Note: the PDK is modified. The flow below ran on IHP SG13G2 with a modified .lib file, in which the cells' delays, pin capacitances and power were randomly rescaled. The results are therefore not those of the original IHP SG13G2. The other PDK files (.lef, .gds, wire RC) are unchanged.

File: config.mk
export PLATFORM = ihp-sg13g2
export DESIGN_NAME = wb_arbiter_4_masters_rr_flat
export DESIGN_NICKNAME = d
export VERILOG_FILES = /design/src/rtl/wb_arbiter_4_masters_rr_if.sv /design/src/rtl/wb_arbiter_4_masters_rr.sv /design/src/flat_wrapper.sv
export SDC_FILE = /design/constraint.sdc
export NUM_CORES = 1
export LEC_CHECK = 0
export BUFFER_PORTS_ARGS = -buffer_cell sg13g2_buf_2
export CAP_MARGIN = 25
export CORE_AREA = 20 20 162 165
export DETAILED_ROUTE_END_ITERATION = 16
export DIE_AREA = 0 0 182 185
export LIB_FILES = /design/modified/sg13g2_stdcell_typ_1p20V_25C.lib
export PLACE_DENSITY_LB_ADDON = 0.1
export SLEW_MARGIN = 20
export SYNTH_ARGS = -nofsm -noshare
export SYNTH_HDL_FRONTEND = slang
export SYNTH_SLANG_ARGS = --single-unit
File: constraint.sdc
create_clock -name clk -period 3.3 [get_ports clk]
set_input_delay 0.33 -clock clk [delete_from_list [all_inputs] [get_ports clk]]
set_output_delay 0.33 -clock clk [all_outputs]
set_load 0.01 [all_outputs]
File: src/rtl/wb_arbiter_4_masters_rr_if.sv
// wb_arbiter_4_masters_rr_if: Wishbone signals between four masters, the arbiter and one slave
//   i_mN_we/stb/cyc/sel/adr/dat : request from master N
//   o_mN_dat/ack/int            : read data, acknowledge, interrupt back to master N
//   o_s_*                       : request muxed onto the slave
//   i_s_dat/ack/int             : slave response
//   o_grant, o_timeout          : one-hot grant and watchdog abort pulse (status)
//   modport slave  : arbiter view (consumes requests, drives the slave port and returns)
//   modport master : environment view (masters plus slave model)
interface wb_arbiter_4_masters_rr_if;
    logic        i_m0_we, i_m1_we, i_m2_we, i_m3_we;
    logic        i_m0_stb, i_m1_stb, i_m2_stb, i_m3_stb;
    logic        i_m0_cyc, i_m1_cyc, i_m2_cyc, i_m3_cyc;
    logic [3:0]  i_m0_sel, i_m1_sel, i_m2_sel, i_m3_sel;
    logic [31:0] i_m0_adr, i_m1_adr, i_m2_adr, i_m3_adr;
    logic [31:0] i_m0_dat, i_m1_dat, i_m2_dat, i_m3_dat;
    logic [31:0] o_m0_dat, o_m1_dat, o_m2_dat, o_m3_dat;
    logic        o_m0_ack, o_m1_ack, o_m2_ack, o_m3_ack;
    logic        o_m0_int, o_m1_int, o_m2_int, o_m3_int;
    logic        o_s_we, o_s_stb, o_s_cyc;
    logic [3:0]  o_s_sel;
    logic [31:0] o_s_adr, o_s_dat, i_s_dat;
    logic        i_s_ack, i_s_int;
    logic [3:0]  o_grant;
    logic        o_timeout;
    modport slave (
        input  i_m0_we, i_m1_we, i_m2_we, i_m3_we, i_m0_stb, i_m1_stb, i_m2_stb, i_m3_stb,
               i_m0_cyc, i_m1_cyc, i_m2_cyc, i_m3_cyc, i_m0_sel, i_m1_sel, i_m2_sel, i_m3_sel,
               i_m0_adr, i_m1_adr, i_m2_adr, i_m3_adr, i_m0_dat, i_m1_dat, i_m2_dat, i_m3_dat,
               i_s_dat, i_s_ack, i_s_int,
        output o_m0_dat, o_m1_dat, o_m2_dat, o_m3_dat, o_m0_ack, o_m1_ack, o_m2_ack, o_m3_ack,
               o_m0_int, o_m1_int, o_m2_int, o_m3_int, o_s_we, o_s_stb, o_s_cyc, o_s_sel,
               o_s_adr, o_s_dat, o_grant, o_timeout
    );
    modport master (
        output i_m0_we, i_m1_we, i_m2_we, i_m3_we, i_m0_stb, i_m1_stb, i_m2_stb, i_m3_stb,
               i_m0_cyc, i_m1_cyc, i_m2_cyc, i_m3_cyc, i_m0_sel, i_m1_sel, i_m2_sel, i_m3_sel,
               i_m0_adr, i_m1_adr, i_m2_adr, i_m3_adr, i_m0_dat, i_m1_dat, i_m2_dat, i_m3_dat,
               i_s_dat, i_s_ack, i_s_int,
        input  o_m0_dat, o_m1_dat, o_m2_dat, o_m3_dat, o_m0_ack, o_m1_ack, o_m2_ack, o_m3_ack,
               o_m0_int, o_m1_int, o_m2_int, o_m3_int, o_s_we, o_s_stb, o_s_cyc, o_s_sel,
               o_s_adr, o_s_dat, o_grant, o_timeout
    );
endinterface

File: src/rtl/wb_arbiter_4_masters_rr.sv
// wb_arbiter_4_masters_rr: round-robin Wishbone arbiter sharing one slave among four masters
//   clk : system clock
//   rst : asynchronous active-high reset
//   bus : wb_arbiter_4_masters_rr_if.slave (master requests/returns, slave port, o_grant, o_timeout)
//   Macro ARB_TIMEOUT_EN adds a watchdog that aborts a grant after TIMEOUT_CYCLES unacked strobes.
module wb_arbiter_4_masters_rr #(
    parameter int TIMEOUT_CYCLES = 1024
) (
    input logic clk,
    input logic rst,
    wb_arbiter_4_masters_rr_if.slave bus
);
`ifdef ARB_TIMEOUT_EN
    typedef enum logic [1:0] {IDLE, BUSY, ABORT} state_t;
`else
    typedef enum logic [0:0] {IDLE, BUSY} state_t;
`endif
    state_t      state, state_nx;
    logic [3:0]  cyc, stb, we, req, pick, grant, grant_nx;
    logic [3:0]  sel [4];
    logic [31:0] adr [4], wdat [4];
    logic [1:0]  ptr, ptr_nx, gidx, k;
    logic        has;
    if (TIMEOUT_CYCLES < 2 || TIMEOUT_CYCLES > 65535) begin : g_bad_timeout
        $error("TIMEOUT_CYCLES must be within 2..65535");
    end
    assign cyc  = {bus.i_m3_cyc, bus.i_m2_cyc, bus.i_m1_cyc, bus.i_m0_cyc};
    assign stb  = {bus.i_m3_stb, bus.i_m2_stb, bus.i_m1_stb, bus.i_m0_stb};
    assign we   = {bus.i_m3_we, bus.i_m2_we, bus.i_m1_we, bus.i_m0_we};
    assign sel  = '{bus.i_m0_sel, bus.i_m1_sel, bus.i_m2_sel, bus.i_m3_sel};
    assign adr  = '{bus.i_m0_adr, bus.i_m1_adr, bus.i_m2_adr, bus.i_m3_adr};
    assign wdat = '{bus.i_m0_dat, bus.i_m1_dat, bus.i_m2_dat, bus.i_m3_dat};
    // grant is one-hot, so its index is a plain OR-encode
    assign gidx = {grant[3] | grant[2], grant[3] | grant[1]};
    assign has  = |grant;
    assign bus.o_s_cyc = has & cyc[gidx];
    assign bus.o_s_stb = has & stb[gidx];
    assign bus.o_s_we  = has & we[gidx];
    assign bus.o_s_sel = has ? sel[gidx] : '0;
    assign bus.o_s_adr = has ? adr[gidx] : '0;
    assign bus.o_s_dat = has ? wdat[gidx] : '0;
    assign bus.o_m0_ack = bus.i_s_ack & grant[0];
    assign bus.o_m1_ack = bus.i_s_ack & grant[1];
    assign bus.o_m2_ack = bus.i_s_ack & grant[2];
    assign bus.o_m3_ack = bus.i_s_ack & grant[3];
    assign bus.o_m0_dat = grant[0] ? bus.i_s_dat : '0;
    assign bus.o_m1_dat = grant[1] ? bus.i_s_dat : '0;
    assign bus.o_m2_dat = grant[2] ? bus.i_s_dat : '0;
    assign bus.o_m3_dat = grant[3] ? bus.i_s_dat : '0;
    assign bus.o_m0_int = bus.i_s_int;
    assign bus.o_m1_int = bus.i_s_int;
    assign bus.o_m2_int = bus.i_s_int;
    assign bus.o_m3_int = bus.i_s_int;
    assign bus.o_grant  = grant;
    // descending scan so the requester closest to ptr is written last and wins
    always_comb begin
        pick = '0;
        k = '0;
        for (int i = 3; i >= 0; i--) begin
            k = ptr + 2'(i);
            if (req[k]) pick = 4'b1 << k;
        end
    end
`ifdef ARB_TIMEOUT_EN
    logic [15:0] cnt;
    logic [3:0]  mask;
    logic        stall, abort, timeout;
    assign stall = state == BUSY && bus.o_s_stb && !bus.i_s_ack;
    assign abort = stall && cyc[gidx] && cnt == 16'(TIMEOUT_CYCLES - 1);
    assign req   = cyc & ~mask;
    assign bus.o_timeout = timeout;
    // a master stays masked after an abort until it lets its cyc fall
    always_ff @(posedge clk or posedge rst) begin
        if (rst) begin
            cnt     <= '0;
            mask    <= '0;
            timeout <= 1'b0;
        end else begin
            cnt     <= stall && state_nx == BUSY ? cnt + 16'd1 : '0;
            mask    <= (mask & cyc) | (abort ? grant : 4'b0);
            timeout <= abort;
        end
    end
`else
    assign req = cyc;
    assign bus.o_timeout = 1'b0;
`endif
    always_comb begin
        state_nx = state;
        grant_nx = grant;
        ptr_nx   = ptr;
        if (state == IDLE) begin
            if (|pick) begin
                grant_nx = pick;
                state_nx = BUSY;
            end
        end else if (state == BUSY) begin
            if (!cyc[gidx]) begin
                grant_nx = '0;
                ptr_nx   = gidx + 2'd1;
                state_nx = IDLE;
            end
`ifdef ARB_TIMEOUT_EN
            else if (abort) begin
                grant_nx = '0;
                ptr_nx   = gidx + 2'd1;
                state_nx = ABORT;
            end
`endif
        end else begin
            state_nx = IDLE;
        end
    end
    always_ff @(posedge clk or posedge rst) begin
        if (rst) begin
            state <= IDLE;
            grant <= '0;
            ptr   <= '0;
        end else begin
            state <= state_nx;
            grant <= grant_nx;
            ptr   <= ptr_nx;
        end
    end
endmodule
File: src/flat_wrapper.sv
// flat-port wrapper written by rule: the top's interface ports become plain ports
module wb_arbiter_4_masters_rr_flat 
#(
    parameter int TIMEOUT_CYCLES = 1024
)
  (clk, rst, bus_i_m0_we, bus_i_m1_we, bus_i_m2_we, bus_i_m3_we, bus_i_m0_stb, bus_i_m1_stb, bus_i_m2_stb, bus_i_m3_stb, bus_i_m0_cyc, bus_i_m1_cyc, bus_i_m2_cyc, bus_i_m3_cyc, bus_i_m0_sel, bus_i_m1_sel, bus_i_m2_sel, bus_i_m3_sel, bus_i_m0_adr, bus_i_m1_adr, bus_i_m2_adr, bus_i_m3_adr, bus_i_m0_dat, bus_i_m1_dat, bus_i_m2_dat, bus_i_m3_dat, bus_i_s_dat, bus_i_s_ack, bus_i_s_int, bus_o_m0_dat, bus_o_m1_dat, bus_o_m2_dat, bus_o_m3_dat, bus_o_m0_ack, bus_o_m1_ack, bus_o_m2_ack, bus_o_m3_ack, bus_o_m0_int, bus_o_m1_int, bus_o_m2_int, bus_o_m3_int, bus_o_s_we, bus_o_s_stb, bus_o_s_cyc, bus_o_s_sel, bus_o_s_adr, bus_o_s_dat, bus_o_grant, bus_o_timeout);
  wb_arbiter_4_masters_rr_if bus_i ();
  input logic clk;
  input logic rst;
  input wire logic [$bits(bus_i.i_m0_we)-1:0] bus_i_m0_we;
  input wire logic [$bits(bus_i.i_m1_we)-1:0] bus_i_m1_we;
  input wire logic [$bits(bus_i.i_m2_we)-1:0] bus_i_m2_we;
  input wire logic [$bits(bus_i.i_m3_we)-1:0] bus_i_m3_we;
  input wire logic [$bits(bus_i.i_m0_stb)-1:0] bus_i_m0_stb;
  input wire logic [$bits(bus_i.i_m1_stb)-1:0] bus_i_m1_stb;
  input wire logic [$bits(bus_i.i_m2_stb)-1:0] bus_i_m2_stb;
  input wire logic [$bits(bus_i.i_m3_stb)-1:0] bus_i_m3_stb;
  input wire logic [$bits(bus_i.i_m0_cyc)-1:0] bus_i_m0_cyc;
  input wire logic [$bits(bus_i.i_m1_cyc)-1:0] bus_i_m1_cyc;
  input wire logic [$bits(bus_i.i_m2_cyc)-1:0] bus_i_m2_cyc;
  input wire logic [$bits(bus_i.i_m3_cyc)-1:0] bus_i_m3_cyc;
  input wire logic [$bits(bus_i.i_m0_sel)-1:0] bus_i_m0_sel;
  input wire logic [$bits(bus_i.i_m1_sel)-1:0] bus_i_m1_sel;
  input wire logic [$bits(bus_i.i_m2_sel)-1:0] bus_i_m2_sel;
  input wire logic [$bits(bus_i.i_m3_sel)-1:0] bus_i_m3_sel;
  input wire logic [$bits(bus_i.i_m0_adr)-1:0] bus_i_m0_adr;
  input wire logic [$bits(bus_i.i_m1_adr)-1:0] bus_i_m1_adr;
  input wire logic [$bits(bus_i.i_m2_adr)-1:0] bus_i_m2_adr;
  input wire logic [$bits(bus_i.i_m3_adr)-1:0] bus_i_m3_adr;
  input wire logic [$bits(bus_i.i_m0_dat)-1:0] bus_i_m0_dat;
  input wire logic [$bits(bus_i.i_m1_dat)-1:0] bus_i_m1_dat;
  input wire logic [$bits(bus_i.i_m2_dat)-1:0] bus_i_m2_dat;
  input wire logic [$bits(bus_i.i_m3_dat)-1:0] bus_i_m3_dat;
  input wire logic [$bits(bus_i.i_s_dat)-1:0] bus_i_s_dat;
  input wire logic [$bits(bus_i.i_s_ack)-1:0] bus_i_s_ack;
  input wire logic [$bits(bus_i.i_s_int)-1:0] bus_i_s_int;
  output wire logic [$bits(bus_i.o_m0_dat)-1:0] bus_o_m0_dat;
  output wire logic [$bits(bus_i.o_m1_dat)-1:0] bus_o_m1_dat;
  output wire logic [$bits(bus_i.o_m2_dat)-1:0] bus_o_m2_dat;
  output wire logic [$bits(bus_i.o_m3_dat)-1:0] bus_o_m3_dat;
  output wire logic [$bits(bus_i.o_m0_ack)-1:0] bus_o_m0_ack;
  output wire logic [$bits(bus_i.o_m1_ack)-1:0] bus_o_m1_ack;
  output wire logic [$bits(bus_i.o_m2_ack)-1:0] bus_o_m2_ack;
  output wire logic [$bits(bus_i.o_m3_ack)-1:0] bus_o_m3_ack;
  output wire logic [$bits(bus_i.o_m0_int)-1:0] bus_o_m0_int;
  output wire logic [$bits(bus_i.o_m1_int)-1:0] bus_o_m1_int;
  output wire logic [$bits(bus_i.o_m2_int)-1:0] bus_o_m2_int;
  output wire logic [$bits(bus_i.o_m3_int)-1:0] bus_o_m3_int;
  output wire logic [$bits(bus_i.o_s_we)-1:0] bus_o_s_we;
  output wire logic [$bits(bus_i.o_s_stb)-1:0] bus_o_s_stb;
  output wire logic [$bits(bus_i.o_s_cyc)-1:0] bus_o_s_cyc;
  output wire logic [$bits(bus_i.o_s_sel)-1:0] bus_o_s_sel;
  output wire logic [$bits(bus_i.o_s_adr)-1:0] bus_o_s_adr;
  output wire logic [$bits(bus_i.o_s_dat)-1:0] bus_o_s_dat;
  output wire logic [$bits(bus_i.o_grant)-1:0] bus_o_grant;
  output wire logic [$bits(bus_i.o_timeout)-1:0] bus_o_timeout;
  assign bus_i.i_m0_we = bus_i_m0_we;
  assign bus_i.i_m1_we = bus_i_m1_we;
  assign bus_i.i_m2_we = bus_i_m2_we;
  assign bus_i.i_m3_we = bus_i_m3_we;
  assign bus_i.i_m0_stb = bus_i_m0_stb;
  assign bus_i.i_m1_stb = bus_i_m1_stb;
  assign bus_i.i_m2_stb = bus_i_m2_stb;
  assign bus_i.i_m3_stb = bus_i_m3_stb;
  assign bus_i.i_m0_cyc = bus_i_m0_cyc;
  assign bus_i.i_m1_cyc = bus_i_m1_cyc;
  assign bus_i.i_m2_cyc = bus_i_m2_cyc;
  assign bus_i.i_m3_cyc = bus_i_m3_cyc;
  assign bus_i.i_m0_sel = bus_i_m0_sel;
  assign bus_i.i_m1_sel = bus_i_m1_sel;
  assign bus_i.i_m2_sel = bus_i_m2_sel;
  assign bus_i.i_m3_sel = bus_i_m3_sel;
  assign bus_i.i_m0_adr = bus_i_m0_adr;
  assign bus_i.i_m1_adr = bus_i_m1_adr;
  assign bus_i.i_m2_adr = bus_i_m2_adr;
  assign bus_i.i_m3_adr = bus_i_m3_adr;
  assign bus_i.i_m0_dat = bus_i_m0_dat;
  assign bus_i.i_m1_dat = bus_i_m1_dat;
  assign bus_i.i_m2_dat = bus_i_m2_dat;
  assign bus_i.i_m3_dat = bus_i_m3_dat;
  assign bus_i.i_s_dat = bus_i_s_dat;
  assign bus_i.i_s_ack = bus_i_s_ack;
  assign bus_i.i_s_int = bus_i_s_int;
  assign bus_o_m0_dat = bus_i.o_m0_dat;
  assign bus_o_m1_dat = bus_i.o_m1_dat;
  assign bus_o_m2_dat = bus_i.o_m2_dat;
  assign bus_o_m3_dat = bus_i.o_m3_dat;
  assign bus_o_m0_ack = bus_i.o_m0_ack;
  assign bus_o_m1_ack = bus_i.o_m1_ack;
  assign bus_o_m2_ack = bus_i.o_m2_ack;
  assign bus_o_m3_ack = bus_i.o_m3_ack;
  assign bus_o_m0_int = bus_i.o_m0_int;
  assign bus_o_m1_int = bus_i.o_m1_int;
  assign bus_o_m2_int = bus_i.o_m2_int;
  assign bus_o_m3_int = bus_i.o_m3_int;
  assign bus_o_s_we = bus_i.o_s_we;
  assign bus_o_s_stb = bus_i.o_s_stb;
  assign bus_o_s_cyc = bus_i.o_s_cyc;
  assign bus_o_s_sel = bus_i.o_s_sel;
  assign bus_o_s_adr = bus_i.o_s_adr;
  assign bus_o_s_dat = bus_i.o_s_dat;
  assign bus_o_grant = bus_i.o_grant;
  assign bus_o_timeout = bus_i.o_timeout;
  wb_arbiter_4_masters_rr #(.TIMEOUT_CYCLES(TIMEOUT_CYCLES)) u_core (.clk(clk), .rst(rst), .bus(bus_i));
endmodule
File: ihp-sg13g2_excerpts/config.mk
# Some lines of ihp-sg13g2/config.mk
# The design's config.mk overrides what is set with ?=.
export DONT_USE_CELLS += \
sg13g2_lgcp_1 \
sg13g2_sighold \
sg13g2_slgcp_1 \
sg13g2_dfrbp_2
export IO_PLACER_V ?= Metal2
export IO_PLACER_H ?= Metal3
export CORE_MARGIN ?= 17.5
export PLACE_DENSITY ?= 0.65
export MIN_ROUTING_LAYER    ?= Metal2
export MAX_ROUTING_LAYER    ?= Metal5
File: ihp-sg13g2_excerpts/tech.lef
# Some lines of ihp-sg13g2/lef/sg13g2_tech.lef
LAYER Metal2
  TYPE ROUTING ;
  DIRECTION VERTICAL ;
  PITCH 0.48 ;
  WIDTH 0.20 ;
END Metal2
LAYER Metal3
  TYPE ROUTING ;
  DIRECTION HORIZONTAL ;
  PITCH 0.42 ;
  WIDTH 0.20 ;
END Metal3
LAYER Metal4
  TYPE ROUTING ;
  DIRECTION VERTICAL ;
  PITCH 0.48 ;
  WIDTH 0.20 ;
END Metal4
LAYER Metal5
  TYPE ROUTING ;
  DIRECTION HORIZONTAL ;
  PITCH 0.42 ;
  WIDTH 0.20 ;
END Metal5
# Some lines of ihp-sg13g2/lef/sg13g2_stdcell.lef
SITE CoreSite
  CLASS CORE ;
  SIZE 0.48 BY 3.78 ;
END CoreSite
File: ihp-sg13g2_excerpts/setRC.tcl
# Some lines of ihp-sg13g2/setRC.tcl
# Resistance in kohm and capacitance in pF, per um of wire. Final timing uses extracted values instead.
set_layer_rc -layer Metal2 -resistance 2.53519E-03 -capacitance 1.69121E-04
set_layer_rc -layer Metal3 -resistance 1.54329E-03 -capacitance 1.82832E-04
set_layer_rc -layer Metal4 -resistance 6.31424E-04 -capacitance 1.66454E-04
set_layer_rc -layer Metal5 -resistance 6.84051E-04 -capacitance 8.57431E-05
set_wire_rc -signal -resistance 2.07259E-03 -capacitance 1.73072E-04
set_wire_rc -clock -resistance 2.48603E-03 -capacitance 1.44812E-04
File: ihp-sg13g2_excerpts/modified/cells.lib
/* modified .lib (not the original values) */
/* An excerpt, not the whole library; the values are the modified ones that the flow read. It holds,
   for a selection of cell families, the type with the most total area after synthesis of run 1.
   Some cells of the worst setup path after layout of run 1 are included. Some of that path's arcs
   have their delay table, with only the index points near the path's slews and loads. Where several
   tables fit an arc's edges, the slowest sets its delay; tables that set no delay on this path are
   left out. The other tables are samples, cut to their first index points. Everything else is left
   out. */
/* /design/modified/sg13g2_stdcell_typ_1p20V_25C.lib (modified) */
library (sg13g2_stdcell_typ_1p20V_25C) {
  delay_model : table_lookup;
  capacitive_load_unit (1,pf);
  leakage_power_unit : "1pW";
  time_unit : "1ns";
  voltage_unit : "1V";
  nom_voltage : 1.2;
  power_lut_template (POWER_7x7ds1) {
    variable_1 : input_transition_time;
    variable_2 : total_output_net_capacitance;
  }
  lu_table_template (TIMING_DELAY_7x7ds1) {
    variable_1 : input_net_transition;
    variable_2 : total_output_net_capacitance;
  }
  cell (sg13g2_a21oi_1) {
    area : 9.072;
    cell_leakage_power : 131.649;
    pin (Y) {
      direction : "output";
      function : "!((A1*A2)+B1)";
      timing () {
        related_pin : "B1";
        timing_sense : negative_unate;
        timing_type : combinational;
        when : "(A1 * !A2)";
        cell_rise (TIMING_DELAY_7x7ds1) {
          index_1 ("0.0966, 0.174, 0.3294, 0.6408");
          index_2 ("0.0234, 0.039, 0.0648");
          values ( \
            "0.228037, 0.325221, 0.485464", \
            "0.263994, 0.362191, 0.522388", \
            "0.328205, 0.435588, 0.600067", \
            "0.425803, 0.557356, 0.743713" \
          );
        }
      }
    }
    pin (A1) {
      direction : "input";
      capacitance : 0.00352629;
      rise_capacitance : 0.00349353;
      fall_capacitance : 0.00355905;
    }
    pin (A2) {
      direction : "input";
      capacitance : 0.0035679;
      rise_capacitance : 0.00362211;
      fall_capacitance : 0.0035137;
    }
    pin (B1) {
      direction : "input";
      capacitance : 0.0033676;
      rise_capacitance : 0.0034501;
      fall_capacitance : 0.00328511;
    }
  }
  cell (sg13g2_and2_1) {
    area : 9.072;
    cell_leakage_power : 78.4377;
    pin (X) {
      direction : "output";
      function : "(A*B)";
      timing () {
        related_pin : "A";
        timing_sense : positive_unate;
        timing_type : combinational;
        cell_rise (TIMING_DELAY_7x7ds1) {
          index_1 ("0.0186, 0.0966, 0.174");
          index_2 ("0.001, 0.0234");
          values ( \
            "0.0503861, 0.102662", \
            "0.0748503, 0.127866", \
            "0.0909044, 0.144548" \
          );
        }
      }
      internal_power () {
        related_pin : "B";
        rise_power (POWER_7x7ds1) {
          index_1 ("0.0186, 0.0966");
          index_2 ("0.001, 0.0234, 0.039");
          values ( \
            "0.00516508, 0.00543111, 0.00543266", \
            "0.00500213, 0.00524027, 0.00530394" \
          );
        }
      }
    }
    pin (A) {
      direction : "input";
      capacitance : 0.00322905;
      rise_capacitance : 0.00323135;
      fall_capacitance : 0.00322674;
    }
    pin (B) {
      direction : "input";
      capacitance : 0.00322087;
      rise_capacitance : 0.00328866;
      fall_capacitance : 0.00315308;
    }
  }
  cell (sg13g2_buf_1) {
    area : 7.2576;
    cell_leakage_power : 113.627;
    pin (X) {
      direction : "output";
      function : "A";
      timing () {
        related_pin : "A";
        timing_sense : positive_unate;
        timing_type : combinational;
        cell_rise (TIMING_DELAY_7x7ds1) {
          index_1 ("0.0186, 0.0966, 0.174");
          index_2 ("0.0234, 0.039, 0.0648");
          values ( \
            "0.0934052, 0.128702, 0.186963", \
            "0.120875, 0.156229, 0.214399", \
            "0.138331, 0.173618, 0.231886" \
          );
        }
      }
    }
    pin (A) {
      direction : "input";
      capacitance : 0.00228602;
      rise_capacitance : 0.00231566;
      fall_capacitance : 0.00225639;
    }
  }
  cell (sg13g2_dfrbpq_1) {
    area : 48.9888;
    cell_leakage_power : 423.728;
    pin (Q) {
      direction : "output";
      function : "IQ";
      timing () {
        related_pin : "CLK";
        timing_sense : non_unate;
        timing_type : rising_edge;
        cell_fall (TIMING_DELAY_7x7ds1) {
          index_1 ("0.0186, 0.0966");
          index_2 ("0.0234, 0.039, 0.0648");
          values ( \
            "0.259306, 0.302226, 0.373065", \
            "0.306098, 0.349188, 0.419989" \
          );
        }
      }
    }
    pin (CLK) {
      direction : "input";
      capacitance : 0.00279738;
      rise_capacitance : 0.00299904;
      fall_capacitance : 0.0025621;
    }
    pin (D) {
      direction : "input";
      capacitance : 0.00143382;
      rise_capacitance : 0.00142363;
      fall_capacitance : 0.00144402;
    }
    pin (RESET_B) {
      direction : "input";
      capacitance : 0.00513753;
      rise_capacitance : 0.00514756;
      fall_capacitance : 0.00512916;
    }
    ff (IQ,IQN) {
      clear : "RESET_B'";
      clocked_on : "CLK";
      next_state : "D";
    }
  }
  cell (sg13g2_inv_1) {
    area : 5.4432;
    cell_leakage_power : 76.2339;
    pin (Y) {
      direction : "output";
      function : "!(A)";
      timing () {
        related_pin : "A";
        timing_sense : negative_unate;
        timing_type : combinational;
        cell_rise (TIMING_DELAY_7x7ds1) {
          index_1 ("0.0186, 0.0966, 0.174");
          index_2 ("0.001, 0.0234, 0.039");
          values ( \
            "0.0259115, 0.10697, 0.161453", \
            "0.0501901, 0.160498, 0.217151", \
            "0.0623187, 0.202898, 0.266159" \
          );
        }
      }
    }
    pin (A) {
      direction : "input";
      capacitance : 0.00275275;
      rise_capacitance : 0.00280243;
      fall_capacitance : 0.00270308;
    }
  }
  cell (sg13g2_mux2_1) {
    area : 18.144;
    cell_leakage_power : 150.267;
    pin (X) {
      direction : "output";
      function : "(!S*A0)+(S*A1)";
      timing () {
        related_pin : "A0";
        timing_sense : positive_unate;
        timing_type : combinational;
        cell_rise (TIMING_DELAY_7x7ds1) {
          index_1 ("0.0186, 0.0966");
          index_2 ("0.001, 0.0234, 0.039");
          values ( \
            "0.0567666, 0.107509, 0.139404", \
            "0.0822841, 0.133266, 0.16523" \
          );
        }
      }
      internal_power () {
        related_pin : "S";
        rise_power (POWER_7x7ds1) {
          index_1 ("0.0186, 0.0966");
          index_2 ("0.001, 0.0234, 0.039");
          values ( \
            "0.00998445, 0.0104031, 0.0104334", \
            "0.00988397, 0.0102814, 0.0103456" \
          );
        }
      }
    }
    pin (A0) {
      direction : "input";
      capacitance : 0.00294738;
      rise_capacitance : 0.00299239;
      fall_capacitance : 0.00290236;
    }
    pin (A1) {
      direction : "input";
      capacitance : 0.00305769;
      rise_capacitance : 0.00310251;
      fall_capacitance : 0.00301286;
    }
    pin (S) {
      direction : "input";
      capacitance : 0.00535333;
      rise_capacitance : 0.00540239;
      fall_capacitance : 0.00530427;
    }
  }
  cell (sg13g2_nand2_1) {
    area : 7.2576;
    cell_leakage_power : 45.4975;
    pin (Y) {
      direction : "output";
      function : "!(A*B)";
      timing () {
        related_pin : "A";
        timing_sense : negative_unate;
        timing_type : combinational;
        cell_fall (TIMING_DELAY_7x7ds1) {
          index_1 ("0.0966, 0.174");
          index_2 ("0.0234, 0.039");
          values ( \
            "0.175535, 0.243988", \
            "0.21327, 0.286401" \
          );
        }
      }
    }
    pin (A) {
      direction : "input";
      capacitance : 0.0041846;
      rise_capacitance : 0.00424508;
      fall_capacitance : 0.00412412;
    }
    pin (B) {
      direction : "input";
      capacitance : 0.00431827;
      rise_capacitance : 0.00448924;
      fall_capacitance : 0.00414729;
    }
  }
  cell (sg13g2_nor2_1) {
    area : 7.2576;
    cell_leakage_power : 87.0697;
    pin (Y) {
      direction : "output";
      function : "!(A+B)";
      timing () {
        related_pin : "A";
        timing_sense : negative_unate;
        timing_type : combinational;
        cell_rise (TIMING_DELAY_7x7ds1) {
          index_1 ("0.0186, 0.0966");
          index_2 ("0.001, 0.0234");
          values ( \
            "0.0453037, 0.18675", \
            "0.0708594, 0.220363" \
          );
        }
      }
    }
    pin (A) {
      direction : "input";
      capacitance : 0.00288865;
      rise_capacitance : 0.00286157;
      fall_capacitance : 0.00291572;
    }
    pin (B) {
      direction : "input";
      capacitance : 0.00277311;
      rise_capacitance : 0.00284313;
      fall_capacitance : 0.00270307;
    }
  }
  cell (sg13g2_o21ai_1) {
    area : 9.072;
    cell_leakage_power : 87.3816;
    pin (Y) {
      direction : "output";
      function : "!((A1+A2)*B1)";
      timing () {
        related_pin : "B1";
        timing_sense : negative_unate;
        timing_type : combinational;
        when : "(!A1 * A2)";
        cell_fall (TIMING_DELAY_7x7ds1) {
          index_1 ("0.0966, 0.174");
          index_2 ("0.001, 0.0234");
          values ( \
            "0.0600429, 0.192939", \
            "0.0729571, 0.23243" \
          );
        }
      }
      internal_power () {
        related_pin : "B1";
        rise_power (POWER_7x7ds1) {
          index_1 ("0.0186, 0.0966");
          index_2 ("0.001, 0.0234");
          values ( \
            "0.00177792, 0.00231708", \
            "0.00161691, 0.00206929" \
          );
        }
      }
    }
    pin (A1) {
      direction : "input";
      capacitance : 0.00414701;
      rise_capacitance : 0.00426094;
      fall_capacitance : 0.00403307;
    }
    pin (A2) {
      direction : "input";
      capacitance : 0.00410894;
      rise_capacitance : 0.00433887;
      fall_capacitance : 0.003879;
    }
    pin (B1) {
      direction : "input";
      capacitance : 0.00394784;
      rise_capacitance : 0.00405853;
      fall_capacitance : 0.00383716;
    }
  }
  cell (sg13g2_or3_1) {
    area : 12.7008;
    cell_leakage_power : 101.196;
    pin (X) {
      direction : "output";
      function : "(A+B+C)";
      timing () {
        related_pin : "A";
        timing_sense : positive_unate;
        timing_type : combinational;
        cell_rise (TIMING_DELAY_7x7ds1) {
          index_1 ("0.0186, 0.0966");
          index_2 ("0.001, 0.0234");
          values ( \
            "0.0832778, 0.170534", \
            "0.13602, 0.223785" \
          );
        }
      }
    }
    pin (A) {
      direction : "input";
      capacitance : 0.00274988;
      rise_capacitance : 0.0027611;
      fall_capacitance : 0.00273868;
    }
    pin (B) {
      direction : "input";
      capacitance : 0.00267929;
      rise_capacitance : 0.00271824;
      fall_capacitance : 0.00264033;
    }
    pin (C) {
      direction : "input";
      capacitance : 0.00254726;
      rise_capacitance : 0.00264935;
      fall_capacitance : 0.00244519;
    }
  }
  cell (sg13g2_tielo) {
    area : 7.2576;
    cell_leakage_power : 41.6506;
    pin (L_LO) {
      direction : "output";
      function : "0";
    }
  }
  cell (sg13g2_xnor2_1) {
    area : 14.5152;
    cell_leakage_power : 114.913;
    pin (Y) {
      direction : "output";
      function : "!(A^B)";
      timing () {
        related_pin : "A";
        timing_sense : non_unate;
        timing_type : combinational;
        cell_rise (TIMING_DELAY_7x7ds1) {
          index_1 ("0.0186, 0.0966, 0.174");
          index_2 ("0.001, 0.0234");
          values ( \
            "0.0647314, 0.221834", \
            "0.097506, 0.260114", \
            "0.117866, 0.293177" \
          );
        }
      }
    }
    pin (A) {
      direction : "input";
      capacitance : 0.00618397;
      rise_capacitance : 0.00622048;
      fall_capacitance : 0.00614746;
    }
    pin (B) {
      direction : "input";
      capacitance : 0.00559714;
      rise_capacitance : 0.00562057;
      fall_capacitance : 0.00557371;
    }
  }
}
# results with the modified .lib
## The excerpt's cells in the synthesized netlist of run 1

Instances and area:

| library cell | count | area (µm²) |
|---|---|---|
| o21ai_1 | 152 | 1378.9 |
| mux2_1 | 70 | 1270.1 |
| and2_1 | 136 | 1233.8 |
| nand2_1 | 77 | 558.8 |
| nor2_1 | 74 | 537.1 |
| buf_1 | 62 | 450.0 |
| dfrbpq_1 | 7 | 342.9 |
| a21oi_1 | 8 | 72.6 |
| inv_1 | 9 | 49.0 |
| xnor2_1 | 1 | 14.5 |
| or3_1 | 1 | 12.7 |
| tielo | 1 | 7.3 |
| types not in the excerpt (13) | 28 | 348.3 |
| all cells | 626 | 6275.9 |

## Worst setup path after layout of run 1, arc by arc

Extracted parasitics: loads include the wires, and delays are computed at the effective capacitance, not at the whole load.

| launch | value |
|---|---|
| path type | register to output |
| clock arrival at the launching flip-flop | 0.0964 ns |

Arc by arc:

| library cell | pins | edges | input wire delay (ns) | input transition (ns) | fanout | load (pF) | cell delay (ns) | arrival at the output (ns) |
|---|---|---|---|---|---|---|---|---|
| dfrbpq_1 | CLK -> Q | rise -> fall | 0.0000 | 0.0182 | 7 | 0.0301 | 0.2771 | 0.3736 |
| inv_1 | A -> Y | fall -> rise | 0.0005 | 0.1212 | 3 | 0.0147 | 0.1275 | 0.5015 |
| nand2_1 | A -> Y | rise -> fall | 0.0001 | 0.1070 | 6 | 0.0288 | 0.2040 | 0.7056 |
| a21oi_1 | B1 -> Y | fall -> rise | 0.0003 | 0.1854 | 6 | 0.0335 | 0.3324 | 1.0383 |
| buf_2 | A -> X | rise -> rise | 0.0002 | 0.3246 | 7 | 0.0349 | 0.1688 | 1.2073 |
| buf_2 | A -> X | rise -> rise | 0.0003 | 0.0702 | 8 | 0.0396 | 0.1135 | 1.3212 |
| buf_1 | A -> X | rise -> rise | 0.0006 | 0.0729 | 8 | 0.0504 | 0.1729 | 1.4947 |
| o21ai_1 | B1 -> Y | rise -> fall | 0.0012 | 0.1700 | 1 | 0.0047 | 0.0982 | 1.5940 |
| o21ai_1 | A2 -> Y | fall -> rise | 0.0000 | 0.0739 | 1 | 0.0059 | 0.1341 | 1.7281 |
| buf_2 | A -> X | rise -> rise | 0.0001 | 0.1143 | 1 | 0.0129 | 0.0952 | 1.8234 |

| end of the path | value |
|---|---|
| arrival | 1.8236 ns |
| required time | 2.9700 ns |
| setup slack | 1.1464 ns |

# results with the modified .lib
==> out/metrics.cfg, run 1 <==
[clocking]
cts_resized=0
h-tree-depth=1
postCtsSetupBuffers=0
cts_sinks=7
clock_latency_ps=100
clk_pin_slew_ps=20
cts.path.max_buffers=2
root_buffer=buf_8
cts_tree=built
cts_made_buffers=3
holdBufCountCts=0

[die]
die_h_um=185
dieArea_um2=33700
io_pins=532
fp.dieW_um=182
taps=0
num_rows=37
core_area_um2=19800
initial_core_util_pct=31.7

[final_layout]
diodes=0
design_area_um2=11100
fin_util_pct=56.1
area_growth_pct=76.9
layout-drive-gt1-share_pct=45.6
nFillCells=1302
layout.nets=1484

[yosys]
ys_seq_area_share_pct=5.46
yosys_warnings=1
synth_area_leader_cell=o21ai_1
yosys.area_share.simple_pct=39.4
syn-mean-instance-area_um2=10.0
synth_comb_area_leader=simple AND/OR/NAND/NOR gates
synthTopCellsByArea=o21ai_1, mux2_1, and2_1
netlist_area_um2=6280
synthMuxAreaShare_pct=20.2
yosysUniqueCellTypes=25
synth-xor-area-share_pct=0.231
yosysTopAreaCellShare_pct=22.0
ys_seq_elements=7
syn_inst=626
synth_nets=946
synth_compound_area_share_pct=24.7

[grt]
grtUsageTotal_pct=13.3
grt_pass1_vias=5995
overflow=0
antenna_found_initial=0
grt_max_degree=9
grt_pass1_wl_um=48700

[sta]
holdWs_ps=376
rsz0062_at_grt=no
skew_ps=0.788
drv_fanout=0
slew_headroom_pct=83.3
fin_crit_sh_pct=65.3
fin_ws_ps=1150
hold_viol_final=0
setup_viol=0
report.final.slew_viol_count=0
period_minus_slack_ps=2150
fmax_ghz=0.464
fin_tns_setup_ps=0
tightest_slew_ps=418

[critical_path]
r2r_start=u_core.bus.o_grant[3]
cp-start-kind=flop
crit_path_max_fanout=8
cp.arrival_ps=1820
reg2reg_slack_ps=1680
critPathKind=reg -> out
required_ps=2970
crit_end=bus_o_s_adr[22]
end_kind=primary output
ff2ff_path_depth=5
r2r_end=u_core.ptr[1]
startpoint=u_core.bus.o_grant[3]

[worst_hold_path]
hp-start=u_core.ptr[0]
worst_hold_path_type=reg -> reg
min_path_cells=2

[power]
p_per_area_nw_per_um2=278
peakVddDrop_uv=3920
power_leakage_nw=465

[placed_design]
placed_cell_area_um2=11000
post-place-ws_ps=1230
hpwlAfterDp_um=32800
port_buffers=525
globalplace.congestion=0.662

[detailed_routing]
firstDrtPassIters=5
drc=0
drtAntennaViolNets=0
drtIter0Drc=499
wire_per_inst_um=31.2
wirelength_um=36300
via_per_inst=5.29
via_count=6155

[flow_run]
drv_cap=0

[outcome]
status=completed

-- per-stage QoR --
step	cells	total power, mW
after floorplan	626	1.86
after global placement	1159	3.00
after detailed placement	1159	3.00
after CTS	1163	3.09
after global routing	1163	3.35
final	1163	3.09
-- Yosys cell counts --
library cell and number:
tielo 1, nor2_1 74, and3_1 1, mux2_1 70, a221oi_1 2, a21o_1 4
xnor2_1 1, buf_1 62, a22oi_1 2, nand2b_1 4, a21oi_1 8, o21ai_1 152
buf_2 2, nor2b_1 4, and2_1 136, nand3_1 2, inv_1 9, nor3_1 2
buf_16 1, nand2_1 77, buf_4 2, dfrbpq_1 7, buf_8 1, or2_1 1
or3_1 1
-- where the power goes --
part           total (mW)  switching, mW  internal [mW]
logic                2.86           1.73           1.13
registers           0.151         0.0242          0.127
clock network      0.0792         0.0250         0.0539
total                3.09           1.78           1.31
-- critical path: stages, from the launching register on --
cell and delay, ps:
dfrbpq_1 280, inv_1 130, nand2_1 200, a21oi_1 330, buf_2 170, buf_2 110, buf_1 170, o21ai_1 100
o21ai_1 130, buf_2 100
-- state kept, by name, summed over array words and instances (netlist names) --
register and count:
u_core.bus.o_grant 4, u_core.ptr 2, u_core.state 1
-- how the worst min path moves through the flow --
stage                     to  slack, ps
2_1_floorplan  u_core.ptr[0]        440
3_3_place_gp   u_core.ptr[0]        370
3_5_place_dp   u_core.ptr[0]        380
4_1_cts        u_core.ptr[0]        380
5_1_grt        u_core.ptr[0]        400
6_report       u_core.ptr[0]        380
-- cells in the final DEF (no fill, tap or decap) --
cell / synthesis / final
nor2b_1: 4 / 4
buf_8: 1 / 3
o21ai_1: 152 / 152
buf_1: 62 / 74
and2_1: 136 / 136
inv_1: 9 / 10
dfrbpq_1: 7 / 7
a221oi_1: 2 / 2
a21oi_1: 8 / 8
nand2_1: 77 / 77
nor2_1: 74 / 74
and3_1: 1 / 1
nand3_1: 2 / 2
or2_1: 1 / 1
buf_2: 2 / 527
tielo: 1 / 1
or3_1: 1 / 1
a21o_1: 4 / 4
mux2_1: 70 / 70
xnor2_1: 1 / 1
a22oi_1: 2 / 2
nand2b_1: 4 / 4
nor3_1: 2 / 2
-- cell type report --
class / instances / area, um2 / share of cell area (%)
Sequential cell: 7 / 343 / 3.09
Clock buffer: 3 / 70.8 / 0.637
Inverter: 9 / 49.0 / 0.441
Tie cell: 1 / 7.26 / 0.0654
Timing Repair Buffer: 601 / 5320 / 47.9
Multi-Input combinational cell: 541 / 5310 / 47.8
Clock inverter: 1 / 5.44 / 0.0490
-- cell families after synthesis --
group	count (synthesis)
xor gates and xnor gates	1
DFF	7
and+or+nand+nor	302
muxes	70
buffers and inverters	77
AOI/OAI and AO/OA	168
other	1
-- per-layer routing --
metal | vias up | track usage, % | wire [um]
Metal5 | - | 0 | 7
Metal4 | 2 | 0.122 | 922
Metal3 | 145 | 20.5 | 15700
Metal2 | 2867 | 34.5 | 19700
Metal1 | 3141 | - | -
Power figures use the tool's default switching activity.
==> run 2: changes to the inputs <==
--- a/config.mk
+++ b/config.mk
@@ -7,9 +7,9 @@
 export LEC_CHECK = 0
 export BUFFER_PORTS_ARGS = -buffer_cell sg13g2_buf_2
 export CAP_MARGIN = 25
-export CORE_AREA = 20 20 162 165
+export CORE_MARGIN = 20
+export CORE_UTILIZATION = 32
 export DETAILED_ROUTE_END_ITERATION = 16
-export DIE_AREA = 0 0 182 185
 export LIB_FILES = /design/modified/sg13g2_stdcell_typ_1p20V_25C.lib
 export PLACE_DENSITY_LB_ADDON = 0.1
 export SLEW_MARGIN = 20
==> constraint.sdc (replaced) <==
create_clock -name clk -period 1.85 [get_ports clk]
set_input_delay 0.185 -clock clk [delete_from_list [all_inputs] [get_ports clk]]
set_output_delay 0.185 -clock clk [all_outputs]
set_load 0.01 [all_outputs]
# results with the modified .lib
==> run 2 against run 1 <==
  * Power is 81% higher
  * Worst hold slack lost 6.0 ps
  * Largest cell class unchanged
  * Routed wire length up 0.47%
  * Clock skew about the same
  * Final area is 0.65% higher
  * Highest routed layer is now Metal4
  * Clock-buffer cell count stayed put
  * Sequential power is 81% higher
  * Clock power up 86%
  * Critical path depth decreased by 2
==> out/metrics.cfg, run 2 (synthesis gave the netlist of run 1 again) <==
[clocking]
cts_sinks=7  ; unchanged
cts_made_buffers=3  ; unchanged
clock_latency_ps=100  ; about the same
cts_tree=built
root_buffer=buf_8
postCtsSetupBuffers=0  ; unchanged
holdBufCountCts=0  ; unchanged
cts.path.max_buffers=2  ; unchanged
h-tree-depth=1  ; unchanged
clk_pin_slew_ps=20  ; about the same
cts_resized=0  ; unchanged

[final_layout]
layout_common_cells=buf_2, o21ai_1, and2_1
layout.nets=1493  ; +0.61%
fin_util_pct=58.8  ; +2.7 points
diodes=0  ; unchanged
finalNonFillerCells=1172  ; +0.77%
nFillCells=1163  ; -11%
design_area_um2=11200  ; +0.65%
layout_commonest_cell=buf_2
area_growth_pct=78.1
layout-drive-gt1-share_pct=45.6  ; about the same
largest_register_ffs=4  ; unchanged

[detailed_routing]
via_per_inst=5.37  ; +1.4%
wl_metal3_um=16800  ; +7.0%
drtIter0Drc=386  ; -23%
drtAntennaViolNets=0  ; unchanged
wl_metal4_um=1150  ; +24%
firstDrtPassIters=4  ; -1
wl_metal2_um=18500  ; -5.8%
top_layer=Metal4
wirelength_um=36500  ; +0.47%
via_count=6289  ; +2.2%
wire_per_inst_um=31.1  ; -0.30%
drc=0  ; unchanged

[grt]
grt_pass1_vias=6141  ; +2.4%
grt_max_degree=9  ; unchanged
antenna_found_initial=0  ; unchanged
grt_pass1_wl_um=50600  ; +3.8%
overflow=0  ; unchanged
grtUsageTotal_pct=14.3  ; +0.94 points

[sta]
rsz0062_at_grt=no
fin_ws_ps=153  ; -994 ps
fin_tns_setup_ps=0  ; unchanged
hold_viol_final=0  ; unchanged
fmax_ghz=0.589
tightest_slew_ps=364  ; -53.8 ps
period_minus_slack_ps=1700
setup_viol=0  ; unchanged
slew_headroom_pct=85.5  ; +2.1 points
drv_fanout=0  ; unchanged
report.final.slew_viol_count=0  ; unchanged
holdWs_ps=370  ; -6.02 ps
fin_crit_sh_pct=91.7
skew_ps=0.593  ; -0.195 ps

[critical_path]
cp-start-kind=flop
r2r_start=u_core.bus.o_grant[1]
cp.arrival_ps=1510  ; -310 ps
required_ps=1660  ; -1310 ps
crit_path_max_fanout=8  ; unchanged
r2r_end=u_core.ptr[1]
reg2reg_slack_ps=290  ; -1390 ps
critPathKind=reg -> out
ff2ff_path_depth=5  ; unchanged
end_kind=primary output

[power]
peakVddDrop_uv=11300  ; +190%
p_total_mw=5.60  ; +81%
power_leakage_nw=437  ; -6.1%
p_per_area_nw_per_um2=501  ; +80%

[worst_hold_path]
worst_hold_path.endpoint=bus_o_m0_int
worst_hold_path_type=in -> out
min_path_cells=0  ; -2
hp-start=bus_i_s_int

[placed_design]
dp.cells=1168  ; +0.78%
globalplace.congestion=0.682  ; +3.1%
post-place-ws_ps=260  ; -966 ps
port_buffers=525  ; unchanged
hpwlAfterDp_um=33100  ; +0.94%
placed_cell_area_um2=11100  ; +0.66%

[outcome]
status=completed

[die]
fp.dieW_um=180  ; -1.1%
taps=0  ; unchanged
core_area_um2=19000  ; -4.0%
die_h_um=180  ; -2.7%
dieArea_um2=32400  ; -3.7%
num_rows=36  ; -2.7%
initial_core_util_pct=33.0  ; +1.3 points
io_pins=532  ; unchanged

[flow_run]
drv_cap=0  ; unchanged

==> run 2: changes by cell type in the layout (fill, tap and decap cells not counted), sizes merged <==
cell  previous run  this run
buf            604       613
==> run 2: cell type report <==
cell class	count	area, um2	area share, %
inverters	9	49.0	0.438
clock inverters	1	5.44	0.0487
flip-flops and latches	7	343	3.07
repair buffers	610	5390	48.2
tie cells	1	7.26	0.0649
multi-input cells	541	5310	47.5
clock buffers	3	70.8	0.633
==> run 2: report_power, final <==
group	internal (mW)	total [mW]	switching, mW
sequential	0.226	0.274	0.0479
combinational	2.04	5.18	3.13
clock	0.0963	0.147	0.0499
==> run 2: how the worst max path moves through the flow <==
stage | from | endpoint | slack (ps) | depth (start not counted)
floorplan | u_core.bus.o_grant[2] | u_core.ptr[1] | 540 | 6
global placement | u_core.bus.o_grant[3] | bus_o_s_dat[5] | 270 | 9
detailed placement | u_core.bus.o_grant[1] | bus_o_s_adr[5] | 260 | 7
CTS | u_core.bus.o_grant[1] | bus_o_s_adr[5] | 150 | 7
global route | u_core.bus.o_grant[1] | bus_o_s_adr[5] | 7 | 7
finish | u_core.bus.o_grant[1] | bus_o_s_adr[2] | 150 | 7
==> run 2: critical path: stages, from the launching register on <==
cell      delay (ps)
dfrbpq_1         300
inv_1            240
a21oi_1          180
buf_1            140
buf_1            150
o21ai_1          100
o21ai_1          180
buf_2            110
==> run 2: routing by layer <==
layer   vias up  global-route usage, %
Metal1     3153                      -
Metal3      148                   23.2
Metal4        0                  0.110
Metal2     2988                   35.1
Metal5        -                      0
